## config.mk

```make
export PLATFORM = ihp-sg13g2
export DESIGN_NAME = dense_w2_seq
export DESIGN_NICKNAME = d
export VERILOG_FILES = /design/src/rtl/dense_pkg.sv /design/src/rtl/dense_w2_resp_pipe.sv /design/src/rtl/dense_w2_seq.sv
export SDC_FILE = /design/constraint.sdc
export NUM_CORES = 1
export LEC_CHECK = 0
export ABC_AREA = 1
export BUFFER_PORTS_ARGS = -buffer_cell sg13g2_buf_2
export CORE_UTILIZATION = 50
export CTS_BUF_LIST = sg13g2_buf_8 sg13g2_buf_16
export DETAILED_ROUTE_END_ITERATION = 8
export GPL_TIMING_DRIVEN = 0
export PLACE_DENSITY = 0.74
export RECOVER_POWER = 100
export SLEW_MARGIN = 20
export SYNTH_ARGS = -nofsm -noshare
export SYNTH_HDL_FRONTEND = slang
export SYNTH_SLANG_ARGS = --single-unit
```

## constraint.sdc

```tcl
create_clock -name clk -period 1.4 [get_ports clk]
set_input_delay 0.28 -clock clk [delete_from_list [all_inputs] [get_ports clk]]
set_output_delay 0.28 -clock clk [all_outputs]
set_load 0.03 [all_outputs]
```

## src/rtl/dense_pkg.sv

```systemverilog
// rtl/dense_pkg.sv - shared types, layer-2 defaults and read-count helper for dense sequencers
package dense_pkg;

  typedef enum logic [1:0] {
    ST_IDLE  = 2'd0,
    ST_RUN   = 2'd1,
    ST_DRAIN = 2'd2,
    ST_DONE  = 2'd3
  } dense_state_e;

  localparam int L2_N_IN       = 16;
  localparam int L2_N_OUT      = 10;
  localparam int L2_ADDR_WIDTH = 8;

  function automatic int total_reads(input int n_in, input int n_out, input bit bias);
    return bias ? n_out * (n_in + 1) : n_in * n_out;
  endfunction

endpackage

```

## src/rtl/dense_w2_resp_pipe.sv

```systemverilog
// rtl/dense_w2_resp_pipe.sv - one-stage register aligning MAC control and indices with ROM read latency
module dense_w2_resp_pipe #(
  parameter int IDX_W = 8
) (
  input  logic             clk,
  input  logic             rst_n,
  input  logic             valid,
  input  logic             first,
  input  logic             last,
  input  logic [IDX_W-1:0] act,
  input  logic [IDX_W-1:0] neuron,
  output logic             mac_valid,
  output logic             mac_first,
  output logic             mac_last,
  output logic [IDX_W-1:0] act_idx,
  output logic [IDX_W-1:0] neuron_idx
);

  always_ff @(posedge clk or negedge rst_n) begin
    if (!rst_n) begin
      mac_valid  <= 1'b0;
      mac_first  <= 1'b0;
      mac_last   <= 1'b0;
      act_idx    <= '0;
      neuron_idx <= '0;
    end else begin
      mac_valid  <= valid;
      mac_first  <= first;
      mac_last   <= last;
      act_idx    <= act;
      neuron_idx <= neuron;
    end
  end

endmodule

```

## src/rtl/dense_w2_seq.sv

```systemverilog
// rtl/dense_w2_seq.sv - neuron-major read sequencer for the layer-2 weight ROM
// Optional feature: DENSE_W2_SEQ_BIAS_EN adds one bias read per neuron.
module dense_w2_seq
  import dense_pkg::*;
#(
  parameter int ADDR_WIDTH = L2_ADDR_WIDTH,
  parameter int N_IN       = L2_N_IN,
  parameter int N_OUT      = L2_N_OUT,
  parameter int IDX_W      = 8
) (
  input  logic                  clk,
  input  logic                  rst_n,
  input  logic                  start,
  input  logic                  hold,
  output logic                  busy,
  output logic                  done,
  output logic                  rom_ena,
  output logic [ADDR_WIDTH-1:0] rom_addr,
  output logic                  mac_valid,
  output logic                  mac_first,
  output logic                  mac_last,
  output logic [IDX_W-1:0]      act_idx,
  output logic [IDX_W-1:0]      neuron_idx
);

`ifdef DENSE_W2_SEQ_BIAS_EN
  localparam bit BIAS = 1'b1;
`else
  localparam bit BIAS = 1'b0;
`endif

  localparam logic [1:0] IDLE  = ST_IDLE;
  localparam logic [1:0] RUN   = ST_RUN;
  localparam logic [1:0] DRAIN = ST_DRAIN;
  localparam logic [1:0] DONE  = ST_DONE;

  // i_cnt == N_IN marks the bias slot of a neuron when bias reads are enabled
  localparam logic [IDX_W-1:0]      I_BIAS    = IDX_W'(N_IN);
  localparam logic [IDX_W-1:0]      I_LAST    = BIAS ? IDX_W'(N_IN) : IDX_W'(N_IN - 1);
  localparam logic [IDX_W-1:0]      N_LAST    = IDX_W'(N_OUT - 1);
  localparam logic [ADDR_WIDTH-1:0] BIAS_BASE = ADDR_WIDTH'(N_IN * N_OUT);

  if (total_reads(N_IN, N_OUT, BIAS) > (2 ** ADDR_WIDTH)) begin : g_size_check
    $error("dense_w2_seq: ROM address space too small for N_IN*N_OUT reads");
  end

  logic [1:0]            state;
  logic [IDX_W-1:0]      i_cnt;
  logic [IDX_W-1:0]      n_cnt;
  logic [ADDR_WIDTH-1:0] waddr;
  logic [ADDR_WIDTH-1:0] baddr;
  logic                  issue;
  logic                  in_bias;
  logic                  last_read;

  assign issue     = (state == RUN) && !hold;
  assign in_bias   = BIAS && (i_cnt == I_BIAS);
  assign last_read = (i_cnt == I_LAST) && (n_cnt == N_LAST);

  assign rom_ena  = issue;
  assign rom_addr = in_bias ? baddr : waddr;
  assign busy     = (state == RUN) || (state == DRAIN);
  assign done     = (state == DONE);

  // Weight and bias addresses are separate running registers so the weight
  // stream resumes exactly where it left off after each bias read.
  always_ff @(posedge clk or negedge rst_n) begin
    if (!rst_n) begin
      state <= IDLE;
      i_cnt <= '0;
      n_cnt <= '0;
      waddr <= '0;
      baddr <= '0;
    end else begin
      case (state)
        IDLE: begin
          if (start) begin
            state <= RUN;
            i_cnt <= '0;
            n_cnt <= '0;
            waddr <= '0;
            baddr <= BIAS_BASE;
          end
        end
        RUN: begin
          if (!hold) begin
            if (last_read) begin
              state <= DRAIN;
            end else if (i_cnt == I_LAST) begin
              i_cnt <= '0;
              n_cnt <= n_cnt + IDX_W'(1);
              baddr <= baddr + ADDR_WIDTH'(1);
            end else begin
              i_cnt <= i_cnt + IDX_W'(1);
            end
            if (!in_bias) waddr <= waddr + ADDR_WIDTH'(1);
          end
        end
        DRAIN:   state <= DONE;
        DONE:    state <= IDLE;
        default: state <= IDLE;
      endcase
    end
  end

  dense_w2_resp_pipe #(.IDX_W(IDX_W)) u_resp_pipe (
    .clk        (clk),
    .rst_n      (rst_n),
    .valid      (issue),
    .first      (issue && (i_cnt == '0)),
    .last       (issue && (i_cnt == I_LAST)),
    .act        (i_cnt),
    .neuron     (n_cnt),
    .mac_valid  (mac_valid),
    .mac_first  (mac_first),
    .mac_last   (mac_last),
    .act_idx    (act_idx),
    .neuron_idx (neuron_idx)
  );

endmodule

```

## ihp-sg13g2_excerpts/config.mk

```make
# Excerpt of ihp-sg13g2/config.mk
# The design's config.mk overrides what is set with ?=.
export DONT_USE_CELLS += \
sg13g2_lgcp_1 \
sg13g2_sighold \
sg13g2_slgcp_1 \
sg13g2_dfrbp_2
export MIN_ROUTING_LAYER    ?= Metal2
export MAX_ROUTING_LAYER    ?= Metal5
```

## ihp-sg13g2_excerpts/tech.lef

```lef
# Excerpt of ihp-sg13g2/lef/sg13g2_tech.lef
LAYER Metal2
  TYPE ROUTING ;
  DIRECTION VERTICAL ;
  PITCH 0.48 ;
  WIDTH 0.20 ;
END Metal2
LAYER Metal3
  TYPE ROUTING ;
  DIRECTION HORIZONTAL ;
  PITCH 0.42 ;
  WIDTH 0.20 ;
END Metal3
LAYER Metal4
  TYPE ROUTING ;
  DIRECTION VERTICAL ;
  PITCH 0.48 ;
  WIDTH 0.20 ;
END Metal4
LAYER Metal5
  TYPE ROUTING ;
  DIRECTION HORIZONTAL ;
  PITCH 0.42 ;
  WIDTH 0.20 ;
END Metal5
# Excerpt of ihp-sg13g2/lef/sg13g2_stdcell.lef
SITE CoreSite
  CLASS CORE ;
  SIZE 0.48 BY 3.78 ;
END CoreSite
```

## ihp-sg13g2_excerpts/setRC.tcl

```tcl
# Excerpt of ihp-sg13g2/setRC.tcl
# Resistance in kohm and capacitance in pF, per um of wire. Final timing uses extracted values instead.
set_layer_rc -layer Metal2 -resistance 2.53519E-03 -capacitance 1.69121E-04
set_layer_rc -layer Metal3 -resistance 1.54329E-03 -capacitance 1.82832E-04
set_layer_rc -layer Metal4 -resistance 6.31424E-04 -capacitance 1.66454E-04
set_layer_rc -layer Metal5 -resistance 6.84051E-04 -capacitance 8.57431E-05
set_wire_rc -signal -resistance 2.07259E-03 -capacitance 1.73072E-04
set_wire_rc -clock -resistance 2.48603E-03 -capacitance 1.44812E-04
```

## ihp-sg13g2_excerpts/cells.lib

```liberty
/* Parts of the Liberty data used for synthesis and timing (excerpt, values as in the source). It
   holds, for a selection of cell families, the type with the most total area after synthesis of the
   first run. Some cells of the worst setup path after synthesis of the first run are included. Some
   of that path's arcs have their delay table, with only the index points near the path's slews and
   loads. Where several tables fit an arc's edges, the slowest sets its delay; tables that set no
   delay on this path are left out. Everything else is left out. */
/* ihp-sg13g2/lib/sg13g2_stdcell_typ_1p20V_25C.lib */
library (sg13g2_stdcell_typ_1p20V_25C) {
  delay_model : table_lookup;
  capacitive_load_unit (1,pf);
  leakage_power_unit : "1pW";
  time_unit : "1ns";
  voltage_unit : "1V";
  input_threshold_pct_fall : 50;
  input_threshold_pct_rise : 50;
  nom_temperature : 25;
  nom_voltage : 1.2;
  output_threshold_pct_fall : 50;
  output_threshold_pct_rise : 50;
  slew_lower_threshold_pct_fall : 20;
  slew_lower_threshold_pct_rise : 20;
  slew_upper_threshold_pct_fall : 80;
  slew_upper_threshold_pct_rise : 80;
  operating_conditions (sg13g2_stdcell_typ_1p20V_25C) {
    process : 1;
    temperature : 25;
    voltage : 1.2;
  }
  lu_table_template (TIMING_DELAY_7x7ds1) {
    variable_1 : input_net_transition;
    variable_2 : total_output_net_capacitance;
  }
  cell (sg13g2_a21oi_2) {
    area : 14.5152;
    pin (Y) {
      direction : "output";
      function : "!((A1*A2)+B1)";
      max_capacitance : 0.6;
      timing () {
        related_pin : "B1";
        timing_sense : negative_unate;
        timing_type : combinational;
        when : "(A1 * !A2)";
        cell_rise (TIMING_DELAY_7x7ds1) {
          index_1 ("0.0186, 0.0966, 0.174");
          index_2 ("0.001, 0.0468, 0.078");
          values ( \
            "0.0401992, 0.177198, 0.267732", \
            "0.0660543, 0.212434, 0.303201", \
            "0.0811689, 0.246335, 0.338157" \
          );
        }
      }
    }
    pin (A1) {
      direction : "input";
      capacitance : 0.00581304;
      rise_capacitance : 0.00575811;
      fall_capacitance : 0.00586796;
    }
    pin (A2) {
      direction : "input";
      capacitance : 0.00608028;
      rise_capacitance : 0.00617136;
      fall_capacitance : 0.0059892;
    }
    pin (B1) {
      direction : "input";
      capacitance : 0.00564011;
      rise_capacitance : 0.00578165;
      fall_capacitance : 0.00549856;
    }
  }
  cell (sg13g2_dfrbpq_1) {
    area : 48.9888;
    cell_leakage_power : 510.516;
    pin (Q) {
      direction : "output";
      function : "IQ";
      max_capacitance : 0.3;
      timing () {
        related_pin : "CLK";
        timing_sense : non_unate;
        timing_type : rising_edge;
        cell_rise (TIMING_DELAY_7x7ds1) {
          index_1 ("0.0186, 0.0966, 0.174");
          index_2 ("0.001, 0.0234");
          values ( \
            "0.156312, 0.221556", \
            "0.193883, 0.259702", \
            "0.219552, 0.28525" \
          );
        }
      }
    }
    pin (CLK) {
      direction : "input";
      capacitance : 0.00276968;
      rise_capacitance : 0.00296935;
      fall_capacitance : 0.00253673;
    }
    pin (D) {
      direction : "input";
      capacitance : 0.00141962;
      rise_capacitance : 0.00140953;
      fall_capacitance : 0.00142972;
    }
    pin (RESET_B) {
      direction : "input";
      capacitance : 0.00508666;
      rise_capacitance : 0.00509659;
      fall_capacitance : 0.00507838;
    }
    ff (IQ,IQN) {
      clear : "RESET_B'";
      clocked_on : "CLK";
      next_state : "D";
    }
  }
  cell (sg13g2_inv_1) {
    area : 5.4432;
    cell_leakage_power : 63.0032;
    pin (Y) {
      direction : "output";
      function : "!(A)";
      max_capacitance : 0.3;
    }
    pin (A) {
      direction : "input";
      capacitance : 0.00286745;
      rise_capacitance : 0.0029192;
      fall_capacitance : 0.00281571;
    }
  }
  cell (sg13g2_inv_2) {
    area : 7.2576;
    pin (Y) {
      direction : "output";
      function : "!(A)";
      max_capacitance : 0.6;
      timing () {
        related_pin : "A";
        timing_sense : negative_unate;
        timing_type : combinational;
        cell_rise (TIMING_DELAY_7x7ds1) {
          index_1 ("0.0186, 0.0966");
          index_2 ("0.001, 0.0468, 0.078");
          values ( \
            "0.0178818, 0.0843021, 0.127549", \
            "0.0336635, 0.126716, 0.171697" \
          );
        }
      }
    }
    pin (A) {
      direction : "input";
      capacitance : 0.00567488;
      rise_capacitance : 0.0057764;
      fall_capacitance : 0.00557335;
    }
  }
  cell (sg13g2_nand2_1) {
    area : 7.2576;
    cell_leakage_power : 81.2456;
    pin (Y) {
      direction : "output";
      function : "!(A*B)";
      max_capacitance : 0.3;
      timing () {
        related_pin : "A";
        timing_sense : negative_unate;
        timing_type : combinational;
        cell_rise (TIMING_DELAY_7x7ds1) {
          index_1 ("0.0186, 0.0966, 0.174");
          index_2 ("0.001, 0.0234");
          values ( \
            "0.022718, 0.0868603", \
            "0.0437056, 0.129513", \
            "0.0541793, 0.163308" \
          );
        }
      }
    }
    pin (A) {
      direction : "input";
      capacitance : 0.00288593;
      rise_capacitance : 0.00292764;
      fall_capacitance : 0.00284422;
    }
    pin (B) {
      direction : "input";
      capacitance : 0.00297812;
      rise_capacitance : 0.00309603;
      fall_capacitance : 0.0028602;
    }
  }
  cell (sg13g2_nand2_2) {
    area : 10.8864;
    pin (Y) {
      direction : "output";
      function : "!(A*B)";
      max_capacitance : 0.6;
      timing () {
        related_pin : "A";
        timing_sense : negative_unate;
        timing_type : combinational;
        cell_fall (TIMING_DELAY_7x7ds1) {
          index_1 ("0.0966, 0.174");
          index_2 ("0.001, 0.0468");
          values ( \
            "0.0486642, 0.169885", \
            "0.0604594, 0.205843" \
          );
        }
      }
    }
    pin (A) {
      direction : "input";
      capacitance : 0.00559162;
      rise_capacitance : 0.00568422;
      fall_capacitance : 0.00549903;
    }
    pin (B) {
      direction : "input";
      capacitance : 0.00571313;
      rise_capacitance : 0.00595231;
      fall_capacitance : 0.00547395;
    }
  }
  cell (sg13g2_nor2_1) {
    area : 7.2576;
    cell_leakage_power : 82.9235;
    pin (Y) {
      direction : "output";
      function : "!(A+B)";
      max_capacitance : 0.3;
    }
    pin (A) {
      direction : "input";
      capacitance : 0.00304068;
      rise_capacitance : 0.00301218;
      fall_capacitance : 0.00306918;
    }
    pin (B) {
      direction : "input";
      capacitance : 0.00291906;
      rise_capacitance : 0.00299277;
      fall_capacitance : 0.00284534;
    }
  }
  cell (sg13g2_nor2_2) {
    area : 10.8864;
    pin (Y) {
      direction : "output";
      function : "!(A+B)";
      max_capacitance : 0.3;
      timing () {
        related_pin : "B";
        timing_sense : negative_unate;
        timing_type : combinational;
        cell_fall (TIMING_DELAY_7x7ds1) {
          index_1 ("0.0186, 0.0966, 0.174");
          index_2 ("0.001, 0.0234");
          values ( \
            "0.0197571, 0.0476104", \
            "0.0386333, 0.0870498", \
            "0.0485818, 0.112864" \
          );
        }
      }
    }
    pin (A) {
      direction : "input";
      capacitance : 0.00580332;
      rise_capacitance : 0.0057576;
      fall_capacitance : 0.00584904;
    }
    pin (B) {
      direction : "input";
      capacitance : 0.00560432;
      rise_capacitance : 0.00575112;
      fall_capacitance : 0.00545751;
    }
  }
}
```

# --- Cells and area after synthesis of the first run, for the excerpt's cell types ---
synth_cells_by_type:
  columns: ["cell_type", "n", "area_um2"]
  rows:
  - ["dfrbpq_1", 45, 2204.5]
  - ["nand2_1", 46, 333.8]
  - ["nor2_1", 25, 181.4]
  - ["inv_1", 26, 141.5]
  - ["nor2_2", 3, 32.7]
  - ["nand2_2", 2, 21.8]
  - ["a21oi_2", 1, 14.5]
  - ["inv_2", 2, 14.5]
  - ["other types (16)", 65, 627.8]
  - ["total", 215, 3572.6]

# --- Slew, load and delay along the worst setup path after synthesis of the first run ---
# OpenSTA, ideal clock, no wires.
synth_path_start:
  path_kind: "register -> register"
  launch_clk_at_ns: 0.0000
synth_path_arcs:
  columns: ["cell_type", "arc", "edges", "input_slew_ns", "load_cap_pF", "arc_delay_ns"]
  rows:
  - ["dfrbpq_1", "CLK->Q", "rise->rise", 0.0000, 0.0231, 0.2117]
  - ["inv_2", "A->Y", "rise->fall", 0.1021, 0.0086, 0.0489]
  - ["nor2_2", "B->Y", "fall->rise", 0.0334, 0.0307, 0.1273]
  - ["nand2_2", "A->Y", "rise->fall", 0.1448, 0.0147, 0.0967]
  - ["inv_2", "A->Y", "fall->rise", 0.0752, 0.0372, 0.0970]
  - ["nor2_2", "B->Y", "rise->fall", 0.0887, 0.0196, 0.0751]
  - ["a21oi_2", "B1->Y", "fall->rise", 0.0680, 0.0256, 0.1332]
  - ["nand2_2", "A->Y", "rise->fall", 0.1348, 0.0338, 0.1498]
  - ["inv_4", "A->Y", "fall->rise", 0.1248, 0.0234, 0.0591]
  - ["nand2_1", "A->Y", "rise->fall", 0.0486, 0.0028, 0.0472]
  - ["nand2_1", "A->Y", "fall->rise", 0.0368, 0.0014, 0.0289]
synth_path_end:
  arrival_time_ns: 1.0750
  required_ns: 1.2830
  setup_slack_ns: 0.2080

==> qor.yml, run 1 <==
fin_crit_ns: 1.26
drt_pass1_iterations: 4
slew_headroom_pct: 89.6
finalWorstSetupSlack_ns: 0.140
critPathCaptureType: "flip-flop"
r2r-end: "i_cnt[5]$_DFFE_PN0P_"
synth.distinct_cells: 24
core_mm2: 0.00667
drv_cap: 0
regToRegStartpoint: "state[0]$_DFFE_PN0P_"
cp_slowest_stage_delay_ns: 0.21
dp_cells: 259
clockBufferDepth: 2
hold_class: "flip-flop to flip-flop"
syn_area_mm2: 0.00357
place_hpwl_mm: 4.11
final_nets: 280
whs_path_depth: 0
yosysWarningCount: 1
grt_setup_unrepaired: "false"
routed_wl_mm: 5.44
io_buffers: 33
drc: 0
clk_latency_ns: 0.17
total_power_mw: 4.05
die_area_mm2: 0.0143
clk_pin_slew_ns: 0.03
grt_pass1_vias: 1516
crit_start: "state[0]$_DFFE_PN0P_"
final_cell_count_no_fill: 277
vias: 1494
setup_tns_ns: 0
setup_viol: 0
mostFrequentLayoutCells: "nand2_1, buf_1, dfrbpq_1"
cp_cell_sequence: "inv_2 > nor2_2 > buf_8 > nand2_2 > inv_2 > nor2_2 > a21oi_2 > buf_1 > buf_2 > nand3_1 > o21ai_1"
io_pins: 34
cts_hold_buf: 0
syn_nets: 219
reg2reg_depth: 11
vdd_ir_drop_max_mv: 14.0
fillers: 331
grt_pass1_wl_mm: 9.12
area_growth_syn_to_layout_pct: 17.3
crit_slowest_cell: "dfrbpq_2"
drv_fanout: 0
register_area_mm2: 0.00221
taps: 0
drv_slew: 0
finalHoldViolCount: 0
ant_nets: 0
start_kind: "flip-flop"
die_h_um: 120
start_util_pct: 53.6
skew_ns: 0.00360
track_usage_pct: 5.83
min_to: "u_resp_pipe.act_idx[1]$_DFF_PN0_"
preCtsSetupSlack_ns: -0.176
cts_tree: "done"
die_w_um: 120
status: "finished clean"
antenna_cells: 0
cts-buffers-inserted: 9
fmax_ghz: 0.793
multiInputGateArea_mm2: 0.00118
ctsRootBufferMaster: "buf_8"
clock-sinks: 45
p_leak_nw: 178
holdWs_ns: 0.230
cp_data_required_time_ns: 1.44
htreeDepth: 3
pwr_density_cell_mw_per_mm2: 967
drive_above_1_share_pct: 9.03
worst-setup-path-type: "flip-flop to flip-flop"
drt-vias-per-instance: 5.39
rows: 21
worstPathMaxFanout: 8
ys_ff_latch: 45
drt_iter0_drc: 98
yosysSeqAreaShare_pct: 61.7
grt_remaining_overflow: 0
worst_pin_slew_ns: 0.261
cp_data_arrival_time_ns: 1.30
reg2reg_slack_ns: 0.14
gp_congestion: 0.466
postSynthCellCount: 215
grt_max_degree: 9
antenna_found_initial: 0
avgSynthCellArea_um2: 16.6
fin_crit_sh_pct: 90.0
avgRoutedWirePerCell_um: 19.6
hp-start: "i_cnt[1]$_DFFE_PN0P_"
[repair_timing]
action,in CTS,in global routing
setup buffers,2,4
resized for setup,3,5
gates cloned,0,0
pin swaps,0,1
setup endpoints to repair,12,12
[logic make-up (layout without fill, tap and decap cells)]
group           Yosys count  in the layout  share of synthesized area (%)
simple gates            114            114                           26.2
flops                    45             45                           61.7
buf+inv                  31             93                           5.13
compound gates           22             22                           5.74
xor+xnor                  3              3                           1.22
[worst max-delay path by stage]
stage	endpoint	slack (ns)	depth (start not counted)
finish	i_cnt[5]$_DFFE_PN0P_	0.14	11
global route	i_cnt[6]$_DFFE_PN0P_	0.02	11
CTS	i_cnt[5]$_DFFE_PN0P_	0.03	11
detailed placement	i_cnt[5]$_DFFE_PN0P_	-0.18	11
global placement	n_cnt[5]$_DFFE_PN0P_	-0.03	10
floorplan	n_cnt[1]$_DFFE_PN0P_	0.21	10
[metal layers]
layer   wire length, um  part of all wire [%]  vias up  global-route usage, %
Metal5                0                     0        -                      0
Metal4               90                   1.7        0                      0
Metal3             2380                    44       17                   9.01
Metal2             2970                    55      628                   15.0
Metal1                -                     -      849                      -
[synth_stat cells]
master / count / area share, %
and2_1: 2 / 0.51
xor2_1: 1 / 0.41
dfrbpq_1: 45 / 62
nand2_2: 2 / 0.61
nand3b_1: 2 / 0.71
inv_1: 26 / 4.0
nor2_1: 25 / 5.1
nor3_1: 14 / 3.6
nor4_1: 1 / 0.30
nand2b_1: 2 / 0.51
buf_2: 1 / 0.25
a21oi_1: 9 / 2.3
buf_1: 1 / 0.20
nand4_1: 3 / 0.91
nor2b_1: 1 / 0.25
a21oi_2: 1 / 0.41
nand3_1: 12 / 3.0
nor2_2: 3 / 0.91
inv_2: 2 / 0.41
o21ai_1: 12 / 3.0
inv_4: 1 / 0.30
nor3_2: 1 / 0.46
xnor2_1: 2 / 0.81
nand2_1: 46 / 9.3
[worst max-delay path: cells and delay by family (launching register included)]
family,cells,cell delay (ns)
DFF,1,0.21
buffers and inverters,5,0.44
and+or+nand+nor,4,0.31
AOI/OAI and AO/OA,2,0.17
[power by group]
| part | switching, mW | internal, mW |
|---|---|---|
| Sequential | 0.135 | 2.19 |
| Combinational | 0.640 | 0.302 |
| Clock | 0.305 | 0.478 |
[area by class of cell]
class                   count  share of cell area, %
plain buffers               2                  0.346
clock buffers               9                   5.06
flip-flops and latches     45                   52.7
inverters                  29                   3.98
multi-input cells         139                   28.2
clock inverters             3                  0.390
repair buffers             50                   9.35
[state kept, by name, indices dropped and copies added, names as in the netlist]
| register | count |
|---|---|
| u_resp_pipe.mac_last | 1 |
| u_resp_pipe.act_idx | 8 |
| u_resp_pipe.neuron_idx | 8 |
| u_resp_pipe.mac_first | 1 |
| i_cnt | 8 |
| n_cnt | 8 |
| u_resp_pipe.mac_valid | 1 |
| waddr | 8 |
| state | 2 |
[through the flow]
| stage | utilization [%] | cell area, um2 |
|---|---|---|
| floorplan | - | 3570 |
| global placement | 58.1 | 3870 |
| detailed placement | 59.3 | 3950 |
| CTS | 63.0 | 4200 |
| global route | 62.9 | 4190 |
| finish | 62.9 | 4190 |
Note: power is estimated with default switching activity, not from simulation.
==> inputs of run 2 (changes only) <==
--- a/config.mk
+++ b/config.mk
@@ -8,7 +8,7 @@
 export ABC_AREA = 1
 export BUFFER_PORTS_ARGS = -buffer_cell sg13g2_buf_2
 export CORE_UTILIZATION = 50
-export CTS_BUF_LIST = sg13g2_buf_8 sg13g2_buf_16
+export CTS_BUF_LIST = sg13g2_buf_16
 export DETAILED_ROUTE_END_ITERATION = 8
 export GPL_TIMING_DRIVEN = 0
 export PLACE_DENSITY = 0.74
==> constraint.sdc (replaced) <==
create_clock -name clk -period 1.6 [get_ports clk]
set_input_delay 0.32 -clock clk [delete_from_list [all_inputs] [get_ports clk]]
set_output_delay 0.32 -clock clk [all_outputs]
set_load 0.03 [all_outputs]
==> run 2 against run 1 <==
Compared with the run above:
- utilization rose by 2.3 points
- die area stayed put
- sequential cell count unchanged
- global-route usage grew 0.14 points
- register-to-register slack gained 0.04 ns
- wire length up 2.2%
- critical path depth did not move
- worst hold slack got worse by 0.0018 ns
- cell area is 3.6% higher
- non-clock buffer count is 3 lower
- maximum frequency shrank 11%
- critical path type unchanged
- largest cell class unchanged
- highest routed layer unchanged
==> qor.yml, run 2 (synthesis results as in run 1) <==
status: "finished clean"
layout_commonest_cell: "nand2_1"
clk_latency_ns: 0.16  # about the same
clock-sinks: 45  # unchanged
fmax_ghz: 0.703  # -11%
cts_hold_buf: 0  # unchanged
rows: 21  # unchanged
regToRegStartpoint: "state[0]$_DFFE_PN0P_"
htreeDepth: 3  # unchanged
drv_fanout: 0  # unchanged
antenna_found_initial: 0  # unchanged
r2r-end: "i_cnt[5]$_DFFE_PN0P_"
antenna_cells: 0  # unchanged
mostFrequentLayoutCells: "nand2_1, buf_1, dfrbpq_1"
grt_remaining_overflow: 0  # unchanged
routed_wl_mm: 5.56  # +2.2%
pwr_density_cell_mw_per_mm2: 918  # -5.1%
grt_max_degree: 9  # unchanged
cp_cell_sequence: "inv_2 > nor2_2 > buf_2 > nand2_2 > inv_2 > nor2_2 > a21oi_2 > buf_2 > buf_1 > nand3_1 > o21ai_1"
drt-vias-per-instance: 5.52  # +2.4%
grt_setup_unrepaired: "false"
finalHoldViolCount: 0  # unchanged
cp_slowest_stage_delay_ns: 0.24  # +0.03 ns
ctsRootBufferMaster: "buf_16"
slew_headroom_pct: 89.6  # about the same
final_nets: 277  # -1.1%
core_mm2: 0.00667  # unchanged
use_metal3_pct: 9.16  # +0.15 points
register_area_mm2: 0.00220  # -0.16%
io_pins: 34  # unchanged
place_hpwl_mm: 4.11  # unchanged
fillers: 321  # -3.0%
critPathTopFamily: "buffers and inverters"
drive_above_1_share_pct: 8.39  # -0.63 points
clockBufferDepth: 2  # unchanged
critical_path_buf_inv_count: 5  # unchanged
io_buffers: 33  # unchanged
whs_path_depth: 0  # unchanged
reg2reg_slack_ns: 0.18  # +0.04 ns
fin_crit_ns: 1.42  # +0.162 ns
setup_tns_ns: 0  # unchanged
ant_nets: 0  # unchanged
gp_congestion: 0.466  # unchanged
avgRoutedWirePerCell_um: 20.3  # +3.3%
multiInputGateArea_mm2: 0.00118  # +0.31%
crit_slowest_cell: "dfrbpq_1"
drv_cap: 0  # unchanged
min_to: "u_resp_pipe.act_idx[1]$_DFF_PN0_"
track_usage_pct: 5.97  # +0.14 points
cts_tree: "done"
grt_busiest_layer: "Metal2"
cp_data_arrival_time_ns: 1.45  # +0.15 ns
p_leak_nw: 173  # -2.7%
grt_pass1_wl_mm: 9.25  # +1.4%
die_w_um: 120  # unchanged
drv_slew: 0  # unchanged
clk_pin_slew_ns: 0.02  # about the same
cp_data_required_time_ns: 1.63  # +0.19 ns
taps: 0  # unchanged
drc: 0  # unchanged
final_cell_count_no_fill: 274  # -1.1%
final_util_pct: 65.1  # +2.3 points
area_growth_syn_to_layout_pct: 21.6
grt_util_metal4_pct: 0  # unchanged
hp-start: "i_cnt[1]$_DFFE_PN0P_"
drt_iter0_drc: 129  # +32%
setup_viol: 0  # unchanged
vias: 1513  # +1.3%
start_util_pct: 53.6  # unchanged
grtUsagemetal2_pct: 15.5  # +0.43 points
dp_cells: 259  # unchanged
grt_pass1_vias: 1514  # -0.13%
start_kind: "flip-flop"
worst-setup-path-type: "flip-flop to flip-flop"
critPathCaptureType: "flip-flop"
vdd_ir_drop_max_mv: 6.10  # -56%
worstPathMaxFanout: 8  # unchanged
fin_crit_sh_pct: 88.9  # -1.2 points
die_area_mm2: 0.0143  # unchanged
cts-buffers-inserted: 9  # unchanged
die_h_um: 120  # unchanged
skew_ns: 0.00145  # -0.00215 ns
hold_class: "flip-flop to flip-flop"
drt_pass1_iterations: 4  # unchanged
worst_pin_slew_ns: 0.261  # +0.000143 ns
reg2reg_depth: 11  # unchanged
-- run 2: power breakdown --
part	internal, mW	switching (mW)
Clock	0.821	0.328
Combinational	0.239	0.560
Sequential	1.92	0.119
-- run 2: how the worst max path moves through the flow --
stage                    startpoint                   end  slack, ns  cells after the start
3_5_place_dp   state[0]$_DFFE_PN0P_  i_cnt[5]$_DFFE_PN0P_       0.02                     11
5_1_grt        state[0]$_DFFE_PN0P_  n_cnt[5]$_DFFE_PN0P_       0.02                     12
3_3_place_gp   state[0]$_DFFE_PN0P_  n_cnt[5]$_DFFE_PN0P_       0.17                     10
4_1_cts        state[0]$_DFFE_PN0P_  i_cnt[5]$_DFFE_PN0P_       0.02                     11
2_1_floorplan  state[0]$_DFFE_PN0P_  n_cnt[1]$_DFFE_PN0P_       0.41                     10
6_report       state[0]$_DFFE_PN0P_  i_cnt[5]$_DFFE_PN0P_       0.18                     11
-- run 2: stage by stage --
step	hold WS [ns]	power (mW)	area [um2]	worst slack [ns]
floorplan	0.210	2.58	3570	0.408
global placement	0.222	2.85	3870	0.168
detailed placement	0.224	2.89	3950	0.0243
CTS	0.232	4.05	4380	0.0179
global route	0.238	4.17	4340	0.0196
finish	0.228	3.99	4340	0.178
-- run 2: cell type report --
| class | instances | area share [%] |
|---|---|---|
| Sequential cell | 45 | 50.8 |
| Clock buffer | 9 | 9.40 |
| Clock inverter | 3 | 0.376 |
| Buffer | 2 | 0.376 |
| Multi-Input combinational cell | 139 | 27.3 |
| Inverter | 29 | 3.84 |
| Timing Repair Buffer | 47 | 7.98 |
-- run 2: timing repair --
| item | 4_1_cts | 5_1_grt |
|---|---|---|
| resized for setup | 0 | 1 |
| setup buffers | 0 | 3 |
| endpoints found under the setup margin | 0 | 12 |
-- run 2: metal layers --
layer	vias to the layer above	routed length, um
Metal1	845	-
Metal2	652	3090
Metal3	16	2400
Metal4	0	68
Metal5	-	0
